Note: the PDK is modified. The flow below ran on IHP SG13G2 with a modified .lib file, in which the cells' delays, pin capacitances and power were randomly rescaled. The results are therefore not those of the original IHP SG13G2. The other PDK files (.lef, .gds, wire RC) are unchanged.

===== src/rtl/ha_array_accumulator.sv =====
// Sums the four half-adder-reduced row pairs of the approximate 8x8 multiplier,
// one row per cycle, into a wrapping OUT_W-bit product with valid/ready on both sides.
//
// state | meaning
// IDLE  | ready for a bundle; no product pending
// ACCUM | adding row cnt (0..3) into acc, one per cycle
// DONE  | product and tag presented until the consumer takes them
module ha_array_accumulator #(
    parameter int OUT_W = 16,
    parameter int TAG_W = 4
) (
    input  logic             clk,
    input  logic             rst,
    input  logic             in_valid,
    output logic             in_ready,
    input  logic [TAG_W-1:0] in_tag,
    input  logic [8:0]       ha_array_0_t,
    input  logic [6:0]       ha_array_0_b,
    input  logic [8:0]       ha_array_1_t,
    input  logic [6:0]       ha_array_1_b,
    input  logic [8:0]       ha_array_2_t,
    input  logic [6:0]       ha_array_2_b,
    input  logic [8:0]       ha_array_3_t,
    input  logic [6:0]       ha_array_3_b,
    output logic             out_valid,
    input  logic             out_ready,
    output logic [OUT_W-1:0] product,
    output logic [TAG_W-1:0] out_tag,
    output logic             busy
);

    typedef enum logic [1:0] {
        IDLE  = 2'd0,
        ACCUM = 2'd1,
        DONE  = 2'd2
    } state_t;

    state_t           state;
    logic [8:0]       t_r [4];
    logic [6:0]       b_r [4];
    logic [TAG_W-1:0] tag_r;
    logic [OUT_W-1:0] acc;
    logic [1:0]       cnt;

    logic [9:0]       row_sum;
    logic [OUT_W-1:0] row_term;
    logic [OUT_W-1:0] acc_next;

    // Row value fits in 10 bits (max 1019); alignment is 2 bits per row.
    always_comb begin
        row_sum  = {1'b0, t_r[cnt]} + {1'b0, b_r[cnt], 2'b00};
        row_term = OUT_W'(row_sum) << {cnt, 1'b0};
        acc_next = acc + row_term;
    end

    always_ff @(posedge clk) begin
        if (rst) begin
            state     <= IDLE;
            acc       <= '0;
            cnt       <= '0;
            tag_r     <= '0;
            product   <= '0;
            out_tag   <= '0;
            in_ready  <= 1'b1;
            out_valid <= 1'b0;
            busy      <= 1'b0;
            for (int k = 0; k < 4; k++) begin
                t_r[k] <= '0;
                b_r[k] <= '0;
            end
        end else begin
            case (state)
                IDLE: begin
                    if (in_valid) begin
                        t_r[0]   <= ha_array_0_t;
                        b_r[0]   <= ha_array_0_b;
                        t_r[1]   <= ha_array_1_t;
                        b_r[1]   <= ha_array_1_b;
                        t_r[2]   <= ha_array_2_t;
                        b_r[2]   <= ha_array_2_b;
                        t_r[3]   <= ha_array_3_t;
                        b_r[3]   <= ha_array_3_b;
                        tag_r    <= in_tag;
                        acc      <= '0;
                        cnt      <= '0;
                        state    <= ACCUM;
                        in_ready <= 1'b0;
                        busy     <= 1'b1;
                    end
                end
                ACCUM: begin
                    acc <= acc_next;
                    cnt <= cnt + 2'd1;
                    if (cnt == 2'd3) begin
                        state     <= DONE;
                        product   <= acc_next;
                        out_tag   <= tag_r;
                        out_valid <= 1'b1;
                    end
                end
                DONE: begin
                    // in_ready stays low here so accept and emit never share an edge.
                    if (out_ready) begin
                        state     <= IDLE;
                        product   <= '0;
                        out_tag   <= '0;
                        out_valid <= 1'b0;
                        in_ready  <= 1'b1;
                        busy      <= 1'b0;
                    end
                end
                default: begin
                    state     <= IDLE;
                    out_valid <= 1'b0;
                    in_ready  <= 1'b1;
                    busy      <= 1'b0;
                end
            endcase
        end
    end

endmodule


===== config.mk =====
export PLATFORM = ihp-sg13g2
export DESIGN_NAME = ha_array_accumulator
export DESIGN_NICKNAME = d
export VERILOG_FILES = /design/src/rtl/ha_array_accumulator.sv
export SDC_FILE = /design/constraint.sdc
export NUM_CORES = 1
export LEC_CHECK = 0
export BUFFER_PORTS_ARGS = -buffer_cell sg13g2_buf_4
export CAP_MARGIN = 10
export CORE_ASPECT_RATIO = 0.9
export CORE_UTILIZATION = 57
export DETAILED_ROUTE_END_ITERATION = 7
export LIB_FILES = /design/modified/sg13g2_stdcell_typ_1p20V_25C.lib
export PLACE_DENSITY = 0.88
export SETUP_SLACK_MARGIN = 0.02
export SYNTH_ARGS = -nofsm -noshare
export SYNTH_HDL_FRONTEND = slang
export SYNTH_SLANG_ARGS = --single-unit

===== constraint.sdc =====
create_clock -name clk -period 3.2 [get_ports clk]
set_input_delay 0.32 -clock clk [delete_from_list [all_inputs] [get_ports clk]]
set_output_delay 0.32 -clock clk [all_outputs]
set_load 0.02 [all_outputs]

===== ihp-sg13g2_excerpts/config.mk =====
# Excerpt of ihp-sg13g2/config.mk
# The design's config.mk overrides what is set with ?=.
export DONT_USE_CELLS += \
sg13g2_lgcp_1 \
sg13g2_sighold \
sg13g2_slgcp_1 \
sg13g2_dfrbp_2
export IO_PLACER_V ?= Metal2
export IO_PLACER_H ?= Metal3
export CORE_MARGIN ?= 17.5
export PLACE_DENSITY ?= 0.65
export MIN_ROUTING_LAYER    ?= Metal2
export MAX_ROUTING_LAYER    ?= Metal5

===== ihp-sg13g2_excerpts/tech.lef =====
# Excerpt of ihp-sg13g2/lef/sg13g2_tech.lef
LAYER Metal2
  TYPE ROUTING ;
  DIRECTION VERTICAL ;
  PITCH 0.48 ;
  WIDTH 0.20 ;
END Metal2
LAYER Metal3
  TYPE ROUTING ;
  DIRECTION HORIZONTAL ;
  PITCH 0.42 ;
  WIDTH 0.20 ;
END Metal3
LAYER Metal4
  TYPE ROUTING ;
  DIRECTION VERTICAL ;
  PITCH 0.48 ;
  WIDTH 0.20 ;
END Metal4
LAYER Metal5
  TYPE ROUTING ;
  DIRECTION HORIZONTAL ;
  PITCH 0.42 ;
  WIDTH 0.20 ;
END Metal5
# Excerpt of ihp-sg13g2/lef/sg13g2_stdcell.lef
SITE CoreSite
  CLASS CORE ;
  SIZE 0.48 BY 3.78 ;
END CoreSite

===== ihp-sg13g2_excerpts/setRC.tcl =====
# Excerpt of ihp-sg13g2/setRC.tcl
# Resistance in kohm and capacitance in pF, per um of wire. Final timing uses extracted values instead.
set_layer_rc -layer Metal2 -resistance 2.53519E-03 -capacitance 1.69121E-04
set_layer_rc -layer Metal3 -resistance 1.54329E-03 -capacitance 1.82832E-04
set_layer_rc -layer Metal4 -resistance 6.31424E-04 -capacitance 1.66454E-04
set_layer_rc -layer Metal5 -resistance 6.84051E-04 -capacitance 8.57431E-05
set_wire_rc -signal -resistance 2.07259E-03 -capacitance 1.73072E-04
set_wire_rc -clock -resistance 2.48603E-03 -capacitance 1.44812E-04

===== ihp-sg13g2_excerpts/modified/cells.lib =====
/* modified .lib: these are not the original PDK's values */
/* An excerpt, not the whole library; the values are the modified ones that the flow read. It holds,
   for a selection of cell families, the type with the most total area after synthesis (run 1). It
   also covers part of the worst setup path after layout (run 1). Some of that path's arcs have
   their delay table, with only the index points near the path's slews and loads. Where several
   tables fit an arc's edges, the slowest sets its delay; tables that set no delay on this path are
   left out. The other tables are samples, cut to their first index points. Other cells, attributes
   and tables are omitted. */
/* /design/modified/sg13g2_stdcell_typ_1p20V_25C.lib (modified) */
library (sg13g2_stdcell_typ_1p20V_25C) {
  delay_model : table_lookup;
  capacitive_load_unit (1,pf);
  leakage_power_unit : "1pW";
  time_unit : "1ns";
  voltage_unit : "1V";
  nom_voltage : 1.2;
  power_lut_template (POWER_7x7ds1) {
    variable_1 : input_transition_time;
    variable_2 : total_output_net_capacitance;
  }
  lu_table_template (TIMING_DELAY_7x7ds1) {
    variable_1 : input_net_transition;
    variable_2 : total_output_net_capacitance;
  }
  power_lut_template (passive_POWER_7x1ds1) {
    variable_1 : input_transition_time;
  }
  cell (sg13g2_a21o_1) {
    area : 12.7008;
    pin (X) {
      direction : "output";
      function : "((A1*A2)+B1)";
      timing () {
        related_pin : "A2";
        timing_sense : positive_unate;
        timing_type : combinational;
        when : "!B1";
        cell_fall (TIMING_DELAY_7x7ds1) {
          index_1 ("0.0186, 0.0966, 0.174");
          index_2 ("0.0234, 0.039");
          values ( \
            "0.135327, 0.164995", \
            "0.161492, 0.191109", \
            "0.180455, 0.210315" \
          );
        }
      }
    }
    pin (A1) {
      direction : "input";
      capacitance : 0.00350568;
    }
    pin (A2) {
      direction : "input";
      capacitance : 0.00362147;
    }
    pin (B1) {
      direction : "input";
      capacitance : 0.0033948;
    }
  }
  cell (sg13g2_a21oi_1) {
    area : 9.072;
    cell_leakage_power : 88.1473;
    pin (Y) {
      direction : "output";
      function : "!((A1*A2)+B1)";
      internal_power () {
        related_pin : "B1";
        rise_power (POWER_7x7ds1) {
          index_1 ("0.0186, 0.0966");
          index_2 ("0.001, 0.0234");
          values ( \
            "0.00187406, 0.00224798", \
            "0.00182439, 0.00204001" \
          );
        }
      }
    }
    pin (A1) {
      direction : "input";
      capacitance : 0.00388796;
    }
    pin (A2) {
      direction : "input";
      capacitance : 0.00393384;
    }
    pin (B1) {
      direction : "input";
      capacitance : 0.00371299;
    }
  }
  cell (sg13g2_and2_1) {
    area : 9.072;
    cell_leakage_power : 115.592;
    pin (X) {
      direction : "output";
      function : "(A*B)";
      timing () {
        related_pin : "A";
        timing_sense : positive_unate;
        timing_type : combinational;
        cell_rise (TIMING_DELAY_7x7ds1) {
          index_1 ("0.0186, 0.0966, 0.174");
          index_2 ("0.001, 0.0234, 0.039");
          values ( \
            "0.053038, 0.108066, 0.143028", \
            "0.0787898, 0.134596, 0.169498", \
            "0.0956888, 0.152156, 0.187238" \
          );
        }
      }
    }
    pin (A) {
      direction : "input";
      capacitance : 0.00330533;
    }
    pin (B) {
      direction : "input";
      capacitance : 0.00329696;
    }
  }
  cell (sg13g2_buf_1) {
    area : 7.2576;
    cell_leakage_power : 71.7061;
    pin (X) {
      direction : "output";
      function : "A";
    }
    pin (A) {
      direction : "input";
      capacitance : 0.00255763;
    }
  }
  cell (sg13g2_buf_4) {
    area : 14.5152;
    pin (X) {
      direction : "output";
      function : "A";
      timing () {
        related_pin : "A";
        timing_sense : positive_unate;
        timing_type : combinational;
        cell_rise (TIMING_DELAY_7x7ds1) {
          index_1 ("0.0186, 0.0966, 0.174");
          index_2 ("0.0936, 0.156");
          values ( \
            "0.103995, 0.135251", \
            "0.134441, 0.165534", \
            "0.157147, 0.18812" \
          );
        }
      }
    }
    pin (A) {
      direction : "input";
      capacitance : 0.00418343;
    }
  }
  cell (sg13g2_dfrbpq_1) {
    area : 48.9888;
    cell_leakage_power : 357.361;
    pin (Q) {
      direction : "output";
      function : "IQ";
      timing () {
        related_pin : "CLK";
        timing_sense : non_unate;
        timing_type : rising_edge;
        cell_rise (TIMING_DELAY_7x7ds1) {
          index_1 ("0.0186, 0.0966, 0.174");
          index_2 ("0.001, 0.0234, 0.039");
          values ( \
            "0.162564, 0.230418, 0.275467", \
            "0.201638, 0.27009, 0.315259", \
            "0.228334, 0.29666, 0.341818" \
          );
        }
      }
    }
    pin (CLK) {
      direction : "input";
      capacitance : 0.00274198;
      internal_power () {
        rise_power (passive_POWER_7x1ds1) {
          index_1 ("0.0186, 0.0966, 0.174");
          values ( \
            "0.0082851, 0.00799537, 0.00801517" \
          );
        }
      }
    }
    pin (D) {
      direction : "input";
      capacitance : 0.00140542;
    }
    pin (RESET_B) {
      direction : "input";
      capacitance : 0.00503579;
    }
    ff (IQ,IQN) {
      clear : "RESET_B'";
      clocked_on : "CLK";
      next_state : "D";
    }
  }
  cell (sg13g2_inv_1) {
    area : 5.4432;
    cell_leakage_power : 39.692;
    pin (Y) {
      direction : "output";
      function : "!(A)";
      timing () {
        related_pin : "A";
        timing_sense : negative_unate;
        timing_type : combinational;
        cell_fall (TIMING_DELAY_7x7ds1) {
          index_1 ("0.0966, 0.174");
          index_2 ("0.001, 0.0234");
          values ( \
            "0.0515895, 0.153205", \
            "0.0655288, 0.197464" \
          );
        }
      }
    }
    pin (A) {
      direction : "input";
      capacitance : 0.00389973;
    }
  }
  cell (sg13g2_mux2_1) {
    area : 18.144;
    pin (X) {
      direction : "output";
      function : "(!S*A0)+(S*A1)";
      timing () {
        related_pin : "A1";
        timing_sense : positive_unate;
        timing_type : combinational;
        cell_rise (TIMING_DELAY_7x7ds1) {
          index_1 ("0.0966, 0.174");
          index_2 ("0.001, 0.0234");
          values ( \
            "0.0919168, 0.15628", \
            "0.110889, 0.177425" \
          );
        }
      }
    }
    pin (A0) {
      direction : "input";
      capacitance : 0.00397619;
    }
    pin (A1) {
      direction : "input";
      capacitance : 0.00412499;
    }
    pin (S) {
      direction : "input";
      capacitance : 0.00722194;
    }
  }
  cell (sg13g2_mux4_1) {
    area : 38.1024;
    cell_leakage_power : 334.782;
    pin (X) {
      direction : "output";
      function : "(A0*(!S0*!S1))+(A1*(S0*!S1))+(A2*(!S0*S1))+(A3*(S0*S1))";
    }
    pin (A0) {
      direction : "input";
      capacitance : 0.00397883;
    }
    pin (A1) {
      direction : "input";
      capacitance : 0.00394643;
    }
    pin (A2) {
      direction : "input";
      capacitance : 0.0039769;
    }
    pin (A3) {
      direction : "input";
      capacitance : 0.00406522;
    }
    pin (S0) {
      direction : "input";
      capacitance : 0.0117958;
    }
    pin (S1) {
      direction : "input";
      capacitance : 0.00717581;
    }
  }
  cell (sg13g2_nand2_1) {
    area : 7.2576;
    cell_leakage_power : 64.9965;
    pin (Y) {
      direction : "output";
      function : "!(A*B)";
      internal_power () {
        related_pin : "B";
        rise_power (POWER_7x7ds1) {
          index_1 ("0.0186, 0.0966, 0.174");
          index_2 ("0.001, 0.0234");
          values ( \
            "0.00159206, 0.00171248", \
            "0.00146756, 0.00160138", \
            "0.00156251, 0.00155105" \
          );
        }
      }
    }
    pin (A) {
      direction : "input";
      capacitance : 0.00300137;
    }
    pin (B) {
      direction : "input";
      capacitance : 0.00309724;
    }
  }
  cell (sg13g2_nand3b_1) {
    area : 12.7008;
    pin (Y) {
      direction : "output";
      function : "!(!A_N*B*C)";
      timing () {
        related_pin : "A_N";
        timing_sense : positive_unate;
        timing_type : combinational;
        cell_fall (TIMING_DELAY_7x7ds1) {
          index_1 ("0.0186, 0.0966");
          index_2 ("0.001, 0.0234");
          values ( \
            "0.0609185, 0.171246", \
            "0.0861672, 0.19651" \
          );
        }
      }
    }
    pin (A_N) {
      direction : "input";
      capacitance : 0.00231146;
    }
    pin (B) {
      direction : "input";
      capacitance : 0.00309201;
    }
    pin (C) {
      direction : "input";
      capacitance : 0.00310943;
    }
  }
  cell (sg13g2_nor2_1) {
    area : 7.2576;
    cell_leakage_power : 53.071;
    pin (Y) {
      direction : "output";
      function : "!(A+B)";
    }
    pin (A) {
      direction : "input";
      capacitance : 0.00377044;
    }
    pin (B) {
      direction : "input";
      capacitance : 0.00361963;
    }
  }
  cell (sg13g2_nor4_2) {
    area : 21.7728;
    pin (Y) {
      direction : "output";
      function : "!(A+B+C+D)";
      timing () {
        related_pin : "C";
        timing_sense : negative_unate;
        timing_type : combinational;
        cell_fall (TIMING_DELAY_7x7ds1) {
          index_1 ("0.0186, 0.0966, 0.174, 0.3294");
          index_2 ("0.001, 0.0468");
          values ( \
            "0.0294765, 0.085959", \
            "0.0603467, 0.136346", \
            "0.0776112, 0.175199", \
            "0.100316, 0.233899" \
          );
        }
      }
    }
    pin (A) {
      direction : "input";
      capacitance : 0.00714101;
    }
    pin (B) {
      direction : "input";
      capacitance : 0.00708928;
    }
    pin (C) {
      direction : "input";
      capacitance : 0.00703335;
    }
    pin (D) {
      direction : "input";
      capacitance : 0.00686212;
    }
  }
  cell (sg13g2_o21ai_1) {
    area : 9.072;
    cell_leakage_power : 77.2504;
    pin (Y) {
      direction : "output";
      function : "!((A1+A2)*B1)";
      timing () {
        related_pin : "A1";
        timing_sense : negative_unate;
        timing_type : combinational;
        cell_fall (TIMING_DELAY_7x7ds1) {
          index_1 ("0.0186, 0.0966");
          index_2 ("0.001, 0.0234");
          values ( \
            "0.0333667, 0.101796", \
            "0.0527128, 0.12712" \
          );
        }
      }
    }
    pin (A1) {
      direction : "input";
      capacitance : 0.00475389;
    }
    pin (A2) {
      direction : "input";
      capacitance : 0.00471025;
    }
    pin (B1) {
      direction : "input";
      capacitance : 0.00452558;
    }
  }
  cell (sg13g2_or2_1) {
    area : 9.072;
    cell_leakage_power : 70.0859;
    pin (X) {
      direction : "output";
      function : "(A+B)";
    }
    pin (A) {
      direction : "input";
      capacitance : 0.00269094;
    }
    pin (B) {
      direction : "input";
      capacitance : 0.00250386;
    }
  }
  cell (sg13g2_or2_2) {
    area : 10.8864;
    pin (X) {
      direction : "output";
      function : "(A+B)";
      timing () {
        related_pin : "B";
        timing_sense : positive_unate;
        timing_type : combinational;
        cell_rise (TIMING_DELAY_7x7ds1) {
          index_1 ("0.174, 0.3294");
          index_2 ("0.001, 0.0468, 0.078");
          values ( \
            "0.1259, 0.198658, 0.241326", \
            "0.162825, 0.239978, 0.2824" \
          );
        }
      }
    }
    pin (A) {
      direction : "input";
      capacitance : 0.00267714;
    }
    pin (B) {
      direction : "input";
      capacitance : 0.00248916;
    }
  }
  cell (sg13g2_tiehi) {
    area : 7.2576;
    cell_leakage_power : 38.3236;
    pin (L_HI) {
      direction : "output";
      function : "1";
    }
  }
  cell (sg13g2_xnor2_1) {
    area : 14.5152;
    cell_leakage_power : 157.761;
    pin (Y) {
      direction : "output";
      function : "!(A^B)";
      timing () {
        related_pin : "A";
        timing_sense : non_unate;
        timing_type : combinational;
        cell_rise (TIMING_DELAY_7x7ds1) {
          index_1 ("0.0186, 0.0966, 0.174");
          index_2 ("0.001, 0.0234");
          values ( \
            "0.055484, 0.190143", \
            "0.0835766, 0.222955", \
            "0.101028, 0.251294" \
          );
        }
      }
    }
    pin (A) {
      direction : "input";
      capacitance : 0.00635262;
    }
    pin (B) {
      direction : "input";
      capacitance : 0.00574979;
    }
  }
}

(results with the modified .lib)
---- Cells and area after synthesis (run 1), for the excerpt's cell types ----
cells by type
  library cell                   number  area (µm²)
  dfrbpq_1                       113     5,535.7
  nand2_1                        163     1,183.0
  a21oi_1                        102     925.3
  mux4_1                         17      647.7
  nor2_1                         81      587.9
  xnor2_1                        33      479.0
  buf_1                          52      377.4
  o21ai_1                        39      353.8
  a21o_1                         13      165.1
  nor4_2                         5       108.9
  inv_1                          19      103.4
  mux2_1                         5       90.7
  and2_1                         8       72.6
  nand3b_1                       5       63.5
  or2_1                          5       45.4
  buf_4                          2       29.0
  or2_2                          1       10.9
  tiehi                          1       7.3
  types not in the excerpt (16)  119     1,323.3
  all cells                      783     12,109.9

---- Slew, load and delay along the final worst setup path (run 1) ----
Extracted parasitics: loads include the wires, and delays are computed at the effective capacitance, not at the whole load.
launch
  kind .................................... register -> register
  clock arrival at the launching flip-flop .. 0.2599 ns
arcs
  library cell  pins      edges         input wire delay (ns)  input transition (ns)  fanout  load (pF)  cell delay (ns)  arrival at the output (ns)
  dfrbpq_1      CLK to Q  rise to rise  0.0000                 0.0171                 3       0.0170     0.2101           0.4700
  buf_4         A to X    rise to rise  0.0001                 0.0799                 6       0.1021     0.1316           0.6017
  mux4_1        S0 to X   rise to fall  0.0013                 0.0802                 4       0.0270     0.2718           0.8748
  xnor2_1       A to Y    fall to rise  0.0004                 0.0933                 1       0.0064     0.1156           0.9908
  buf_1         A to X    rise to rise  0.0001                 0.0946                 6       0.0398     0.1375           1.1284
  inv_1         A to Y    rise to fall  0.0008                 0.1188                 3       0.0216     0.1569           1.2860
  nor3_1        B to Y    fall to rise  0.0003                 0.1268                 1       0.0094     0.1924           1.4786
  mux2_1        A1 to X   rise to rise  0.0002                 0.1679                 1       0.0097     0.1352           1.6140
  nor4_2        C to Y    rise to fall  0.0002                 0.0514                 2       0.0112     0.0569           1.6710
  a21o_1        A2 to X   fall to fall  0.0001                 0.0612                 6       0.0265     0.1553           1.8265
  a21o_1        B1 to X   fall to fall  0.0002                 0.0769                 3       0.0226     0.1450           1.9717
  nor4_2        B to Y    fall to rise  0.0003                 0.0701                 2       0.0141     0.2160           2.1879
  nor4_2        C to Y    rise to fall  0.0003                 0.1896                 2       0.0123     0.1048           2.2930
  nor4_2        B to Y    fall to rise  0.0001                 0.0742                 4       0.0302     0.3213           2.6144
  or2_2         B to X    rise to rise  0.0005                 0.3227                 3       0.0144     0.1837           2.7987
  o21ai_1       A1 to Y   rise to fall  0.0001                 0.0513                 1       0.0081     0.0641           2.8629
  nor4_2        B to Y    fall to rise  0.0001                 0.0526                 1       0.0096     0.1813           3.0442
  mux2_1        S to X    rise to fall  0.0001                 0.1516                 1       0.0029     0.1657           3.2100
  nand3b_1      A_N to Y  fall to fall  0.0000                 0.0305                 1       0.0024     0.0718           3.2818
at the end point
  arrival ................................. 3.2818 ns
  required time ........................... 3.3383 ns
  path slack .............................. 0.0565 ns

(results with the modified .lib)
==> results of run 1 <==
flip-flops by register name, summed over array words and instances, names as in the netlist, named ones only:
signal	count
out_tag	4
in_ready	1
cnt	2
out_valid	1
acc	16
b_r	28
busy	1
t_r	36
product	16
state	2
tag_r	4
cell type report:
cell class	count	area (um2)
Clock buffer	64	1640
Fill cell	814	4700
Inverter	19	103
Multi-Input combinational cell	592	6030
Sequential cell	113	5540
Tie cell	113	820
Timing Repair Buffer	179	2010
power by group through the flow:
stage	logic [mW]	registers, mW	clock network [mW]
after floorplan	0.275	1.52	0
after global placement	0.387	1.53	0
after detailed placement	0.397	1.53	0
after CTS	0.405	1.53	2.59
after global routing	0.457	1.53	2.68
final	0.423	1.53	2.59
worst max-delay path, stage by stage, from the launching register on:
cell and delay [ns]:
dfrbpq_1 0.21, buf_4 0.13, mux4_1 0.27, xnor2_1 0.12, buf_1 0.14, inv_1 0.16, nor3_1 0.19, mux2_1 0.14
nor4_2 0.06, a21o_1 0.16, a21o_1 0.14, nor4_2 0.22, nor4_2 0.10, nor4_2 0.32, or2_2 0.18, o21ai_1 0.06
nor4_2 0.18, mux2_1 0.17, nand3b_1 0.07
what timing repair did:
action	4_1_cts	5_1_grt
gates resized for setup	0	8
endpoints found under the setup margin	3	8
setup buffers	1	12
pin swaps	1	9
hold buffers	0	0
layer usage:
layer	track usage (%)	wire length (um)
Metal5	0	7
Metal4	0.858	1800
Metal3	15.8	10800
Metal2	30.5	15000
cells in the mapped netlist, types with 7 or more instances:
master	instances	area share, %
mux4_1	17	5.3
nand3_1	14	1.0
a21oi_1	102	7.6
a22oi_1	32	2.9
buf_1	52	3.1
nand2_1	163	9.8
a21o_1	13	1.4
inv_1	19	0.85
dfrbpq_1	113	46
nand2b_1	10	0.75
a221oi_1	10	1.2
o21ai_1	39	2.9
xor2_1	7	0.84
nor2_1	81	4.9
nor3_1	21	1.6
and2_1	8	0.60
xnor2_1	33	4.0
kinds of logic (layout without fill, tap and decap cells):
family / after synthesis / in the layout
AO/OA/AOI/OAI: 196 / 196
XOR/XNOR: 40 / 40
other: 1 / 113
multiplexers: 22 / 22
buffers and inverters: 77 / 262
AND/OR/NAND/NOR: 334 / 334
flip-flops: 113 / 113
through the flow:
step                      setup slack, ns  power [mW]  cells
after floorplan                     0.269        1.79    895
after global placement              0.180        1.92   1003
after detailed placement           0.0501        1.93   1003
after CTS                          0.0323        4.52   1068
after global routing              -0.0463        4.67   1080
final                              0.0565        4.54   1080
how the worst min path moves through the flow:
stage,from,end,slack (ns)
finish,rst,acc[13]$_SDFFE_PP0P_,0.19
global route,rst,acc[13]$_SDFFE_PP0P_,0.16
CTS,rst,product[14]$_SDFFE_PP0P_,0.17
detailed placement,t_r[2][3]$_SDFFCE_PN0P_,t_r[2][3]$_SDFFCE_PN0P_,0.29
global placement,tag_r[3]$_SDFFE_PP0P_,tag_r[3]$_SDFFE_PP0P_,0.28
floorplan,b_r[1][1]$_SDFFCE_PN0P_,b_r[1][1]$_SDFFCE_PN0P_,0.27
==> results.ini, run 1 <==
[outcome]
outcome = finished, violations left
violations = fanout limit

[floorplanning]
initial_core_util_pct = 58.1
rows = 36
io-pin-count = 95
fp.coreArea_mm2 = 0.0208
die_y_um = 173
fp.dieW_um = 189
die_area_mm2 = 0.0327
n_tap_cell = 0

[setup_path]
reg2reg_slack_ns = 0.06
worst_r2r_endpoint = acc[15]$_SDFFE_PP0P_
critPathKind = flop to flop
crit_path_end_kind = flop
cp_max_fo = 6
start_kind = flop
r2r_cells = 18
required_ns = 3.34
crit_path_end = acc[15]$_SDFFE_PP0P_
arrival_ns = 3.28

[timing]
tns_ns = 0
hold_violations = 0
slew_viol_final = 0
tightestPinTransition_ns = 0.470
holdWs_ns = 0.194
timing.fmax_mhz = 318
period_needed_ns = 3.14
fin_crit_sh_pct = 98.2
slew_headroom_pct = 81.3
finalSetupViolations = 0
drv_fanout = 1
skew_ns = 0.00966

[synthesis]
synth_area_mm2 = 0.0121
synth_compound_gate_area_share_pct = 16.0
ys_seq_area_share_pct = 45.7
synth-seq-cells = 113
synthSimpleGateAreaFrac_pct = 22.5
synth_comb_area_leader = simple AND/OR/NAND/NOR gates
synthMuxAreaShare_pct = 6.10
yosysWarnings = 1
synth_xor_area_share_pct = 4.79
synth_cell_types = 34
synth_ff_type = dfrbpq_1
synthesis.instances = 783
syn_avg_cell_area_um2 = 15.5

[route]
viasPerCell = 6.13
postRouteAntennaNets = 0
wl_um = 27700
routedWlPerCell_um = 25.6
vias = 6616
dr.pass1.iters = 5
drt_iter0_drc = 457
drc_errors = 0

[clocking]
cts_buffer_depth = 3
clk_transition_reported_paths_ns = 0.02
cts_buffers = 49
cts_tree = built
htree_levels = 5
clk_latency_ns = 0.26
clock-sinks = 113
clock-root-buffer = buf_8

[power]
pwr-share-seq_pct = 33.7
peakVddDrop_v = 0.00558
switchingPower_uw = 908
p_comb_share_pct = 9.3
power_leakage_nw = 289
powerDensity_mw_per_mm2 = 281
swShare_pct = 20.0
internal-power_mw = 3.63
clkPwrFrac_pct = 57.0

[cells_and_area]
area_growth_pct = 33.3
final_cell_area_mm2 = 0.0161
antennaDiodeCount = 0
drive_gt1_share_pct = 16.7
fin_nets = 1139
layout_commonest_cell = nand2_1
final_util_pct = 77.5
final_cell_mix = nand2_1 (163), tiehi (113), dfrbpq_1 (112)

[min_path]
min_path_type = input port to flop
holdPathStages = 2

[place]
place_congestion = 0.515
place_area_mm2 = 0.0143
io_buffers = 94
dp_hpwl_um = 19500

[global_routing]
grt_max_degree = 17
antenna_found_initial = 0
grtUsageTotal_pct = 11.3
grt_pass1_vias = 6556
grt_pass1_wl_um = 43400
gr-total-overflow = 0

[flow_run]
drv_cap = 0

Power figures use the tool's default switching activity.
==> run 2, diff against run 1 <==
--- a/config.mk
+++ b/config.mk
@@ -5,13 +5,13 @@
 export SDC_FILE = /design/constraint.sdc
 export NUM_CORES = 1
 export LEC_CHECK = 0
-export BUFFER_PORTS_ARGS = -buffer_cell sg13g2_buf_4
 export CAP_MARGIN = 10
 export CORE_ASPECT_RATIO = 0.9
 export CORE_UTILIZATION = 57
 export DETAILED_ROUTE_END_ITERATION = 7
+export DONT_BUFFER_PORTS = 1
 export LIB_FILES = /design/modified/sg13g2_stdcell_typ_1p20V_25C.lib
-export PLACE_DENSITY = 0.88
+export PLACE_DENSITY = 0.83
 export SETUP_SLACK_MARGIN = 0.02
 export SYNTH_ARGS = -nofsm -noshare
 export SYNTH_HDL_FRONTEND = slang
(results with the modified .lib)
==> run 2 against run 1 <==
Net effect:
- the flow still finishes with violations (fanout limit)
- combinational power fell by 19%
- non-clock buffer count fell by 108
- via count fell by 12%
- critical path depth rose by 3
- total power fell by 2.4%
- clock skew fell by 0.0037 ns
- global-route usage fell by 1.6 points
- first-iteration DRC count fell by 21%
- final area fell by 9.2%
- clock power barely moved
- largest cell class unchanged
==> results.ini, run 2 (synthesized netlist as in run 1, its figures left out) <==
[min_path]
min_path_type = input port to flop  ; unchanged
holdPathStages = 1  ; was 2
hold_end = tag_r[1]$_SDFFE_PP0P_  ; was acc[13]$_SDFFE_PP0P_
hp-start = rst  ; unchanged

[setup_path]
required_ns = 3.33  ; was 3.34 ns
reg2reg_slack_ns = 0.15  ; was 0.06 ns
slowest_delay_ns = 0.26  ; was 0.32 ns
path_buf_inv = 6  ; was 3
start_kind = flop  ; unchanged
crit_path_end_kind = flop  ; unchanged
cpMaxStageDelayCell = mux4_1  ; was nor4_2
r2r_cells = 21  ; was 18
arrival_ns = 3.18  ; was 3.28 ns
path_cells = buf_4, buf_4, mux4_1, xnor2_1, a221oi_1, a221oi_1, buf_2, nand3_1, a221oi_1, buf_2, o21ai_1, nor4_2, nor4_2, buf_2, nor4_2, buf_2, or2_2, o21ai_1, nor4_2, mux2_1, nand3b_1  ; was buf_4, mux4_1, xnor2_1, buf_1, inv_1, nor3_1, mux2_1, nor4_2, a21o_1, a21o_1, nor4_2, nor4_2, nor4_2, or2_2, o21ai_1, nor4_2, mux2_1, nand3b_1
cp_max_fo = 7  ; was 6
crit_family = simple AND/OR/NAND/NOR gates  ; unchanged
worst_r2r_endpoint = acc[15]$_SDFFE_PP0P_  ; unchanged
critPathKind = flop to flop  ; unchanged

[clocking]
cts_tree = built  ; unchanged
clk_latency_ns = 0.26  ; about the same
clk_transition_reported_paths_ns = 0.02  ; about the same
cts_buffers = 49  ; unchanged
cts_buffer_depth = 3  ; unchanged
clock-root-buffer = buf_8  ; unchanged
htree_levels = 5  ; unchanged
clock-sinks = 113  ; unchanged

[global_routing]
grt_pass1_wl_um = 37400  ; was 43400 um
grt_max_degree = 114  ; was 17
grt_pass1_vias = 5863  ; was 6556
grtUsageTotal_pct = 9.72  ; was 11.3%
antenna_found_initial = 0  ; unchanged
gr-total-overflow = 0  ; unchanged

[flow_run]
drv_cap = 0  ; unchanged

[cells_and_area]
layout_commonest_cell = nand2_1  ; unchanged
final_cell_area_mm2 = 0.0147  ; was 0.0161 mm2
final_cell_mix = nand2_1 (163), dfrbpq_1 (113), tiehi (113)  ; was nand2_1 (163), tiehi (113), dfrbpq_1 (112)
drive_gt1_share_pct = 8.64  ; was 16.7%
fin_nets = 1031  ; was 1139
antennaDiodeCount = 0  ; unchanged
area_growth_pct = 21.1  ; was 33.3%
reg_top3 = t_r: 36 flops, b_r: 28 flops  ; unchanged
regMostFlops = t_r  ; unchanged
largest_reg_flops = 36  ; unchanged
final_util_pct = 70.4  ; was 77.5%
fillers = 955  ; was 814

[floorplanning]
die_area_mm2 = 0.0327  ; unchanged
n_tap_cell = 0  ; unchanged
fp.coreArea_mm2 = 0.0208  ; unchanged
io-pin-count = 95  ; unchanged
fp.dieW_um = 189  ; unchanged
initial_core_util_pct = 58.1  ; unchanged
die_y_um = 173  ; unchanged
rows = 36  ; unchanged

[timing]
tightestPinTransition_ns = 0.438  ; was 0.470 ns
fin_ws_ns = 0.149  ; was 0.0565 ns
timing.fmax_mhz = 328  ; was 318 MHz
hold_violations = 0  ; unchanged
holdWs_ns = 0.124  ; was 0.194 ns
period_needed_ns = 3.05  ; was 3.14 ns
finalSetupViolations = 0  ; unchanged
fin_crit_sh_pct = 95.3  ; was 98.2%
slew_viol_final = 0  ; unchanged
slew_headroom_pct = 82.5  ; was 81.3%
skew_ns = 0.00599  ; was 0.00966 ns
drv_fanout = 1  ; unchanged

[power]
peakVddDrop_v = 0.00849  ; was 0.00558 V
power.total_mw = 4.43  ; was 4.54 mW
powerDensity_mw_per_mm2 = 302  ; was 281 mW/mm2
power_leakage_nw = 322  ; was 289 nW

[place]
io_buffers = 0  ; was 94
dp_hpwl_um = 17300  ; was 19500 um
place_area_mm2 = 0.0128  ; was 0.0143 mm2
place_congestion = 0.510  ; was 0.515
place_ws_ns = 0.129  ; was 0.0501 ns

[route]
dr.pass1.iters = 4  ; was 5
viasPerCell = 5.97  ; was 6.13
drt_iter0_drc = 359  ; was 457
wirelength_metal2_um = 13000  ; was 15000 um
routedWlPerCell_um = 24.6  ; was 25.6 um
dr_wl_metal3_um = 10000  ; was 10800 um
wl_metal4_um = 897  ; was 1800 um
wl_um = 23900  ; was 27700 um
postRouteAntennaNets = 0  ; unchanged
vias = 5801  ; was 6616
drc_errors = 0  ; unchanged

[outcome]
violations = fanout limit  ; unchanged
outcome = finished, violations left  ; unchanged

run 2: changes by cell type in the layout (fill, tap and decap cells not counted):
cell and delta:
buf_4 -93, buf_1 -16, nor3_1 +2, nor3_2 -2, buf_2 +1, dfrbpq_1 +1
dfrbpq_2 -1, nor2_1 +1, nor2_2 -1
run 2: timing repair:
item                                    in CTS  in global routing
gates resized for setup                      0                  5
endpoints found under the setup margin       0                  6
hold buffers                                 0                  0
setup buffers                                0                 21
hold endpoints to repair                     0                  0
run 2: final cells by class:
type                    count  area, um2  area share, %
multi-input cells         592       6010           41.0
inverters                  19        103          0.705
clock buffers              64       1640           11.2
repair buffers             71        550           3.75
tie cells                 113        820           5.59
flip-flops and latches    113       5540           37.8
run 2: how the worst max path moves through the flow:
stage          cells past startpoint                  endpoint  slack (ns)
6_report                          21      acc[15]$_SDFFE_PP0P_        0.15
3_3_place_gp                      18      acc[15]$_SDFFE_PP0P_        0.20
3_5_place_dp                      19      acc[15]$_SDFFE_PP0P_        0.13
5_1_grt                           21  product[14]$_SDFFE_PP0P_       -0.03
2_1_floorplan                     19      acc[15]$_SDFFE_PP0P_        0.27
4_1_cts                           18  product[14]$_SDFFE_PP0P_        0.09
run 2: per-stage QoR:
| step | TNS [ns] | cells |
|---|---|---|
| 3_5_place_dp | 0 | 887 |
| 3_3_place_gp | 0 | 887 |
| 2_1_floorplan | 0 | 895 |
| 6_report | 0 | 972 |
| 4_1_cts | 0 | 951 |
| 5_1_grt | -0.0676 | 972 |
run 2: layer usage:
layer | up-vias | track usage [%] | share of wire [%]
Metal1 | 3072 | - | -
Metal2 | 2595 | 24.8 | 54
Metal3 | 131 | 15.1 | 42
Metal4 | 3 | 0 | 3.7
Metal5 | - | 0 | 0.20
run 2: power breakdown:
part           internal, mW  total [mW]  switching, mW
registers              1.49        1.53         0.0330
clock network          1.96        2.56          0.607
logic                 0.132       0.341          0.209
total                  3.58        4.43          0.849
==> run 3, diff against run 2 <==
--- a/config.mk
+++ b/config.mk
@@ -8,6 +8,7 @@
 export CAP_MARGIN = 10
 export CORE_ASPECT_RATIO = 0.9
 export CORE_UTILIZATION = 57
+export CTS_BUF_LIST = sg13g2_buf_4 sg13g2_buf_8
 export DETAILED_ROUTE_END_ITERATION = 7
 export DONT_BUFFER_PORTS = 1
 export LIB_FILES = /design/modified/sg13g2_stdcell_typ_1p20V_25C.lib
==> constraint.sdc (replaced) <==
create_clock -name clk -period 2.9 [get_ports clk]
set_input_delay 0.29 -clock clk [delete_from_list [all_inputs] [get_ports clk]]
set_output_delay 0.29 -clock clk [all_outputs]
set_load 0.02 [all_outputs]
(results with the modified .lib)
==> run 3 against run 2 <==
Net effect:
- the run still ends with fanout limit unresolved
- clock skew up 0.0015 ns
- global-route usage about the same
- final area down 1.2%
- sequential power up 9.8%
- core utilization down 0.83 points
- clock-buffer cell count down 15
- sequential share of layout area up 0.46 points
- largest cell class unchanged
- largest power group unchanged
==> results.ini, run 3 (synthesized netlist as in run 1, its figures left out) <==
[route]
postRouteAntennaNets = 0  ; unchanged
routedWlPerCell_um = 24.2  ; was 24.6 um
wl_um = 24000  ; was 23900 um
dr.pass1.iters = 4  ; unchanged
viasPerCell = 5.94  ; was 5.97
drt_iter0_drc = 316  ; was 359
drc_errors = 0  ; unchanged
vias = 5895  ; was 5801

[cells_and_area]
fin_cells = 992  ; was 972
regMostFlops = t_r  ; unchanged
largest_reg_flops = 36  ; unchanged
antennaDiodeCount = 0  ; unchanged
final_cell_mix = nand2_1 (163), tiehi (113), dfrbpq_1 (112)  ; was nand2_1 (163), dfrbpq_1 (113), tiehi (113)
area_growth_pct = 19.6  ; was 21.1%
reg_top3 = t_r: 36 flops, b_r: 28 flops  ; unchanged
fin_nets = 1051  ; was 1031
drive_gt1_share_pct = 8.77  ; was 8.64%
final_util_pct = 69.5  ; was 70.4%
layout_commonest_cell = nand2_1  ; unchanged

[outcome]
violations = fanout limit  ; unchanged
outcome = finished, violations left  ; unchanged

[min_path]
min_path_type = input port to flop  ; unchanged

[timing]
period_needed_ns = 2.78  ; was 3.05 ns
drv_fanout = 1  ; unchanged
tns_ns = 0  ; unchanged
finalSetupViolations = 0  ; unchanged
grt_setup_unrepaired = yes
skew_ns = 0.00746  ; was 0.00599 ns
tightestPinTransition_ns = 0.592  ; was 0.438 ns
slew_viol_final = 0  ; unchanged
timing.fmax_mhz = 360  ; was 328 MHz
hold_violations = 0  ; unchanged
fin_crit_sh_pct = 95.9  ; was 95.3%
slew_headroom_pct = 76.4  ; was 82.5%

[global_routing]
grt_pass1_wl_um = 37600  ; was 37400 um
grt_max_degree = 114  ; unchanged
gr-total-overflow = 0  ; unchanged
grt_pass1_vias = 5845  ; was 5863
grtUsageTotal_pct = 9.74  ; was 9.72%
antenna_found_initial = 0  ; unchanged

[clocking]
clk_transition_reported_paths_ns = 0.02  ; about the same
htree_levels = 5  ; unchanged
cts_buffer_depth = 3  ; unchanged
ctsHoldBuffers = 0  ; unchanged
clock-root-buffer = buf_8  ; unchanged
clock-sinks = 113  ; unchanged
cts_buffers = 49  ; unchanged
cts_tree = built  ; unchanged
clk_latency_ns = 0.21  ; was 0.26 ns

[setup_path]
required_ns = 2.98  ; was 3.33 ns
crit_path_end_kind = flop  ; unchanged
arrival_ns = 2.86  ; was 3.18 ns
cp_max_fo = 8  ; was 7
critPathKind = flop to flop  ; unchanged
start_kind = flop  ; unchanged

[floorplanning]
fp.coreArea_mm2 = 0.0208  ; unchanged
n_tap_cell = 0  ; unchanged
fp.dieW_um = 189  ; unchanged
io-pin-count = 95  ; unchanged
die_area_mm2 = 0.0327  ; unchanged
rows = 36  ; unchanged
die_y_um = 173  ; unchanged
initial_core_util_pct = 58.1  ; unchanged

[power]
p_comb_share_pct = 9.2  ; was 7.7%
switchingPower_uw = 879  ; was 849 uW
peakVddDrop_v = 0.00390  ; was 0.00849 V
swShare_pct = 20.7  ; was 19.2%
clkPwrFrac_pct = 51.1  ; was 57.9%
internal-power_mw = 3.36  ; was 3.58 mW
pwr-share-seq_pct = 39.7  ; was 34.4%
power_leakage_nw = 323  ; was 322 nW
powerDensity_mw_per_mm2 = 293  ; was 302 mW/mm2

[place]
place_congestion = 0.514  ; was 0.510
dp_hpwl_um = 17600  ; was 17300 um
place_inst = 897  ; was 887
io_buffers = 0  ; unchanged

[flow_run]
drv_cap = 0  ; unchanged

-- run 3: power by group through the flow --
| stage | clock, mW | combinational [mW] | sequential (mW) |
|---|---|---|---|
| 6_report | 2.17 | 0.390 | 1.68 |
| 5_1_grt | 2.26 | 0.429 | 1.69 |
| 4_1_cts | 2.18 | 0.360 | 1.68 |
| 3_5_place_dp | 0 | 0.353 | 1.69 |
| 3_3_place_gp | 0 | 0.344 | 1.69 |
| 2_1_floorplan | 0 | 0.304 | 1.68 |
-- run 3: per-layer routing --
layer   vias up  track usage (%)  routed length, um
Metal1     3107                -                  -
Metal2     2625             25.6              13400
Metal3      161             14.6               9970
Metal4        2                0                705
Metal5        -                0                  2
-- run 3: worst max-delay path, cell delays in order, from the launching register on --
cell      delay [ns]
dfrbpq_2        0.19
buf_8           0.06
buf_8           0.06
mux4_1          0.20
buf_2           0.08
inv_4           0.03
a221oi_1        0.16
o21ai_1         0.09
buf_4           0.08
xnor2_1         0.14
a221oi_1        0.17
buf_1           0.08
nand3_1         0.07
o21ai_1         0.08
buf_2           0.08
nor4_2          0.05
buf_2           0.07
nor4_2          0.14
buf_2           0.08
nor4_2          0.05
buf_2           0.08
o21ai_1         0.09
buf_2           0.08
nor3_2          0.04
nor4_2          0.18
mux2_1          0.16
nand3b_1        0.07
-- run 3: area by class of cell --
| cell class | instances | area (um2) |
|---|---|---|
| Inverter | 19 | 111 |
| Tie cell | 113 | 820 |
| Clock inverter | 15 | 81.6 |
| Timing Repair Buffer | 91 | 751 |
| Multi-Input combinational cell | 592 | 6030 |
| Sequential cell | 113 | 5540 |
| Fill cell | 997 | 6350 |
| Clock buffer | 49 | 1160 |
-- run 3: stage by stage --
stage / hold WS, ns / power, mW / worst slack, ns / instance area [um2]
after floorplan: 0.275 / 1.98 / 0.0211 / 12900
after global placement: 0.282 / 2.03 / 0.0562 / 12900
after detailed placement: 0.288 / 2.04 / -0.0567 / 12900
after CTS: 0.163 / 4.22 / 0.0352 / 14200
after global routing: 0.157 / 4.38 / -0.0910 / 14500
final: 0.159 / 4.24 / 0.120 / 14500
-- run 3: worst paths after layout --
kind	from	to	slack, ns	depth (start not counted)
min reg2reg	tag_r[2]$_SDFFE_PP0P_	tag_r[2]$_SDFFE_PP0P_	0.29	2
max reg2reg	flop	acc[15]$_SDFFE_PP0P_	0.12	26
min	rst	acc[0]$_SDFFE_PP0P_	0.16	1
max	flop	acc[15]$_SDFFE_PP0P_	0.12	26
-- run 3: what timing repair did --
item,in CTS,in global routing
setup buffers,8,24
pin swaps,3,22
endpoints found under the setup margin,4,10
cloned,0,0
resized for setup,1,19
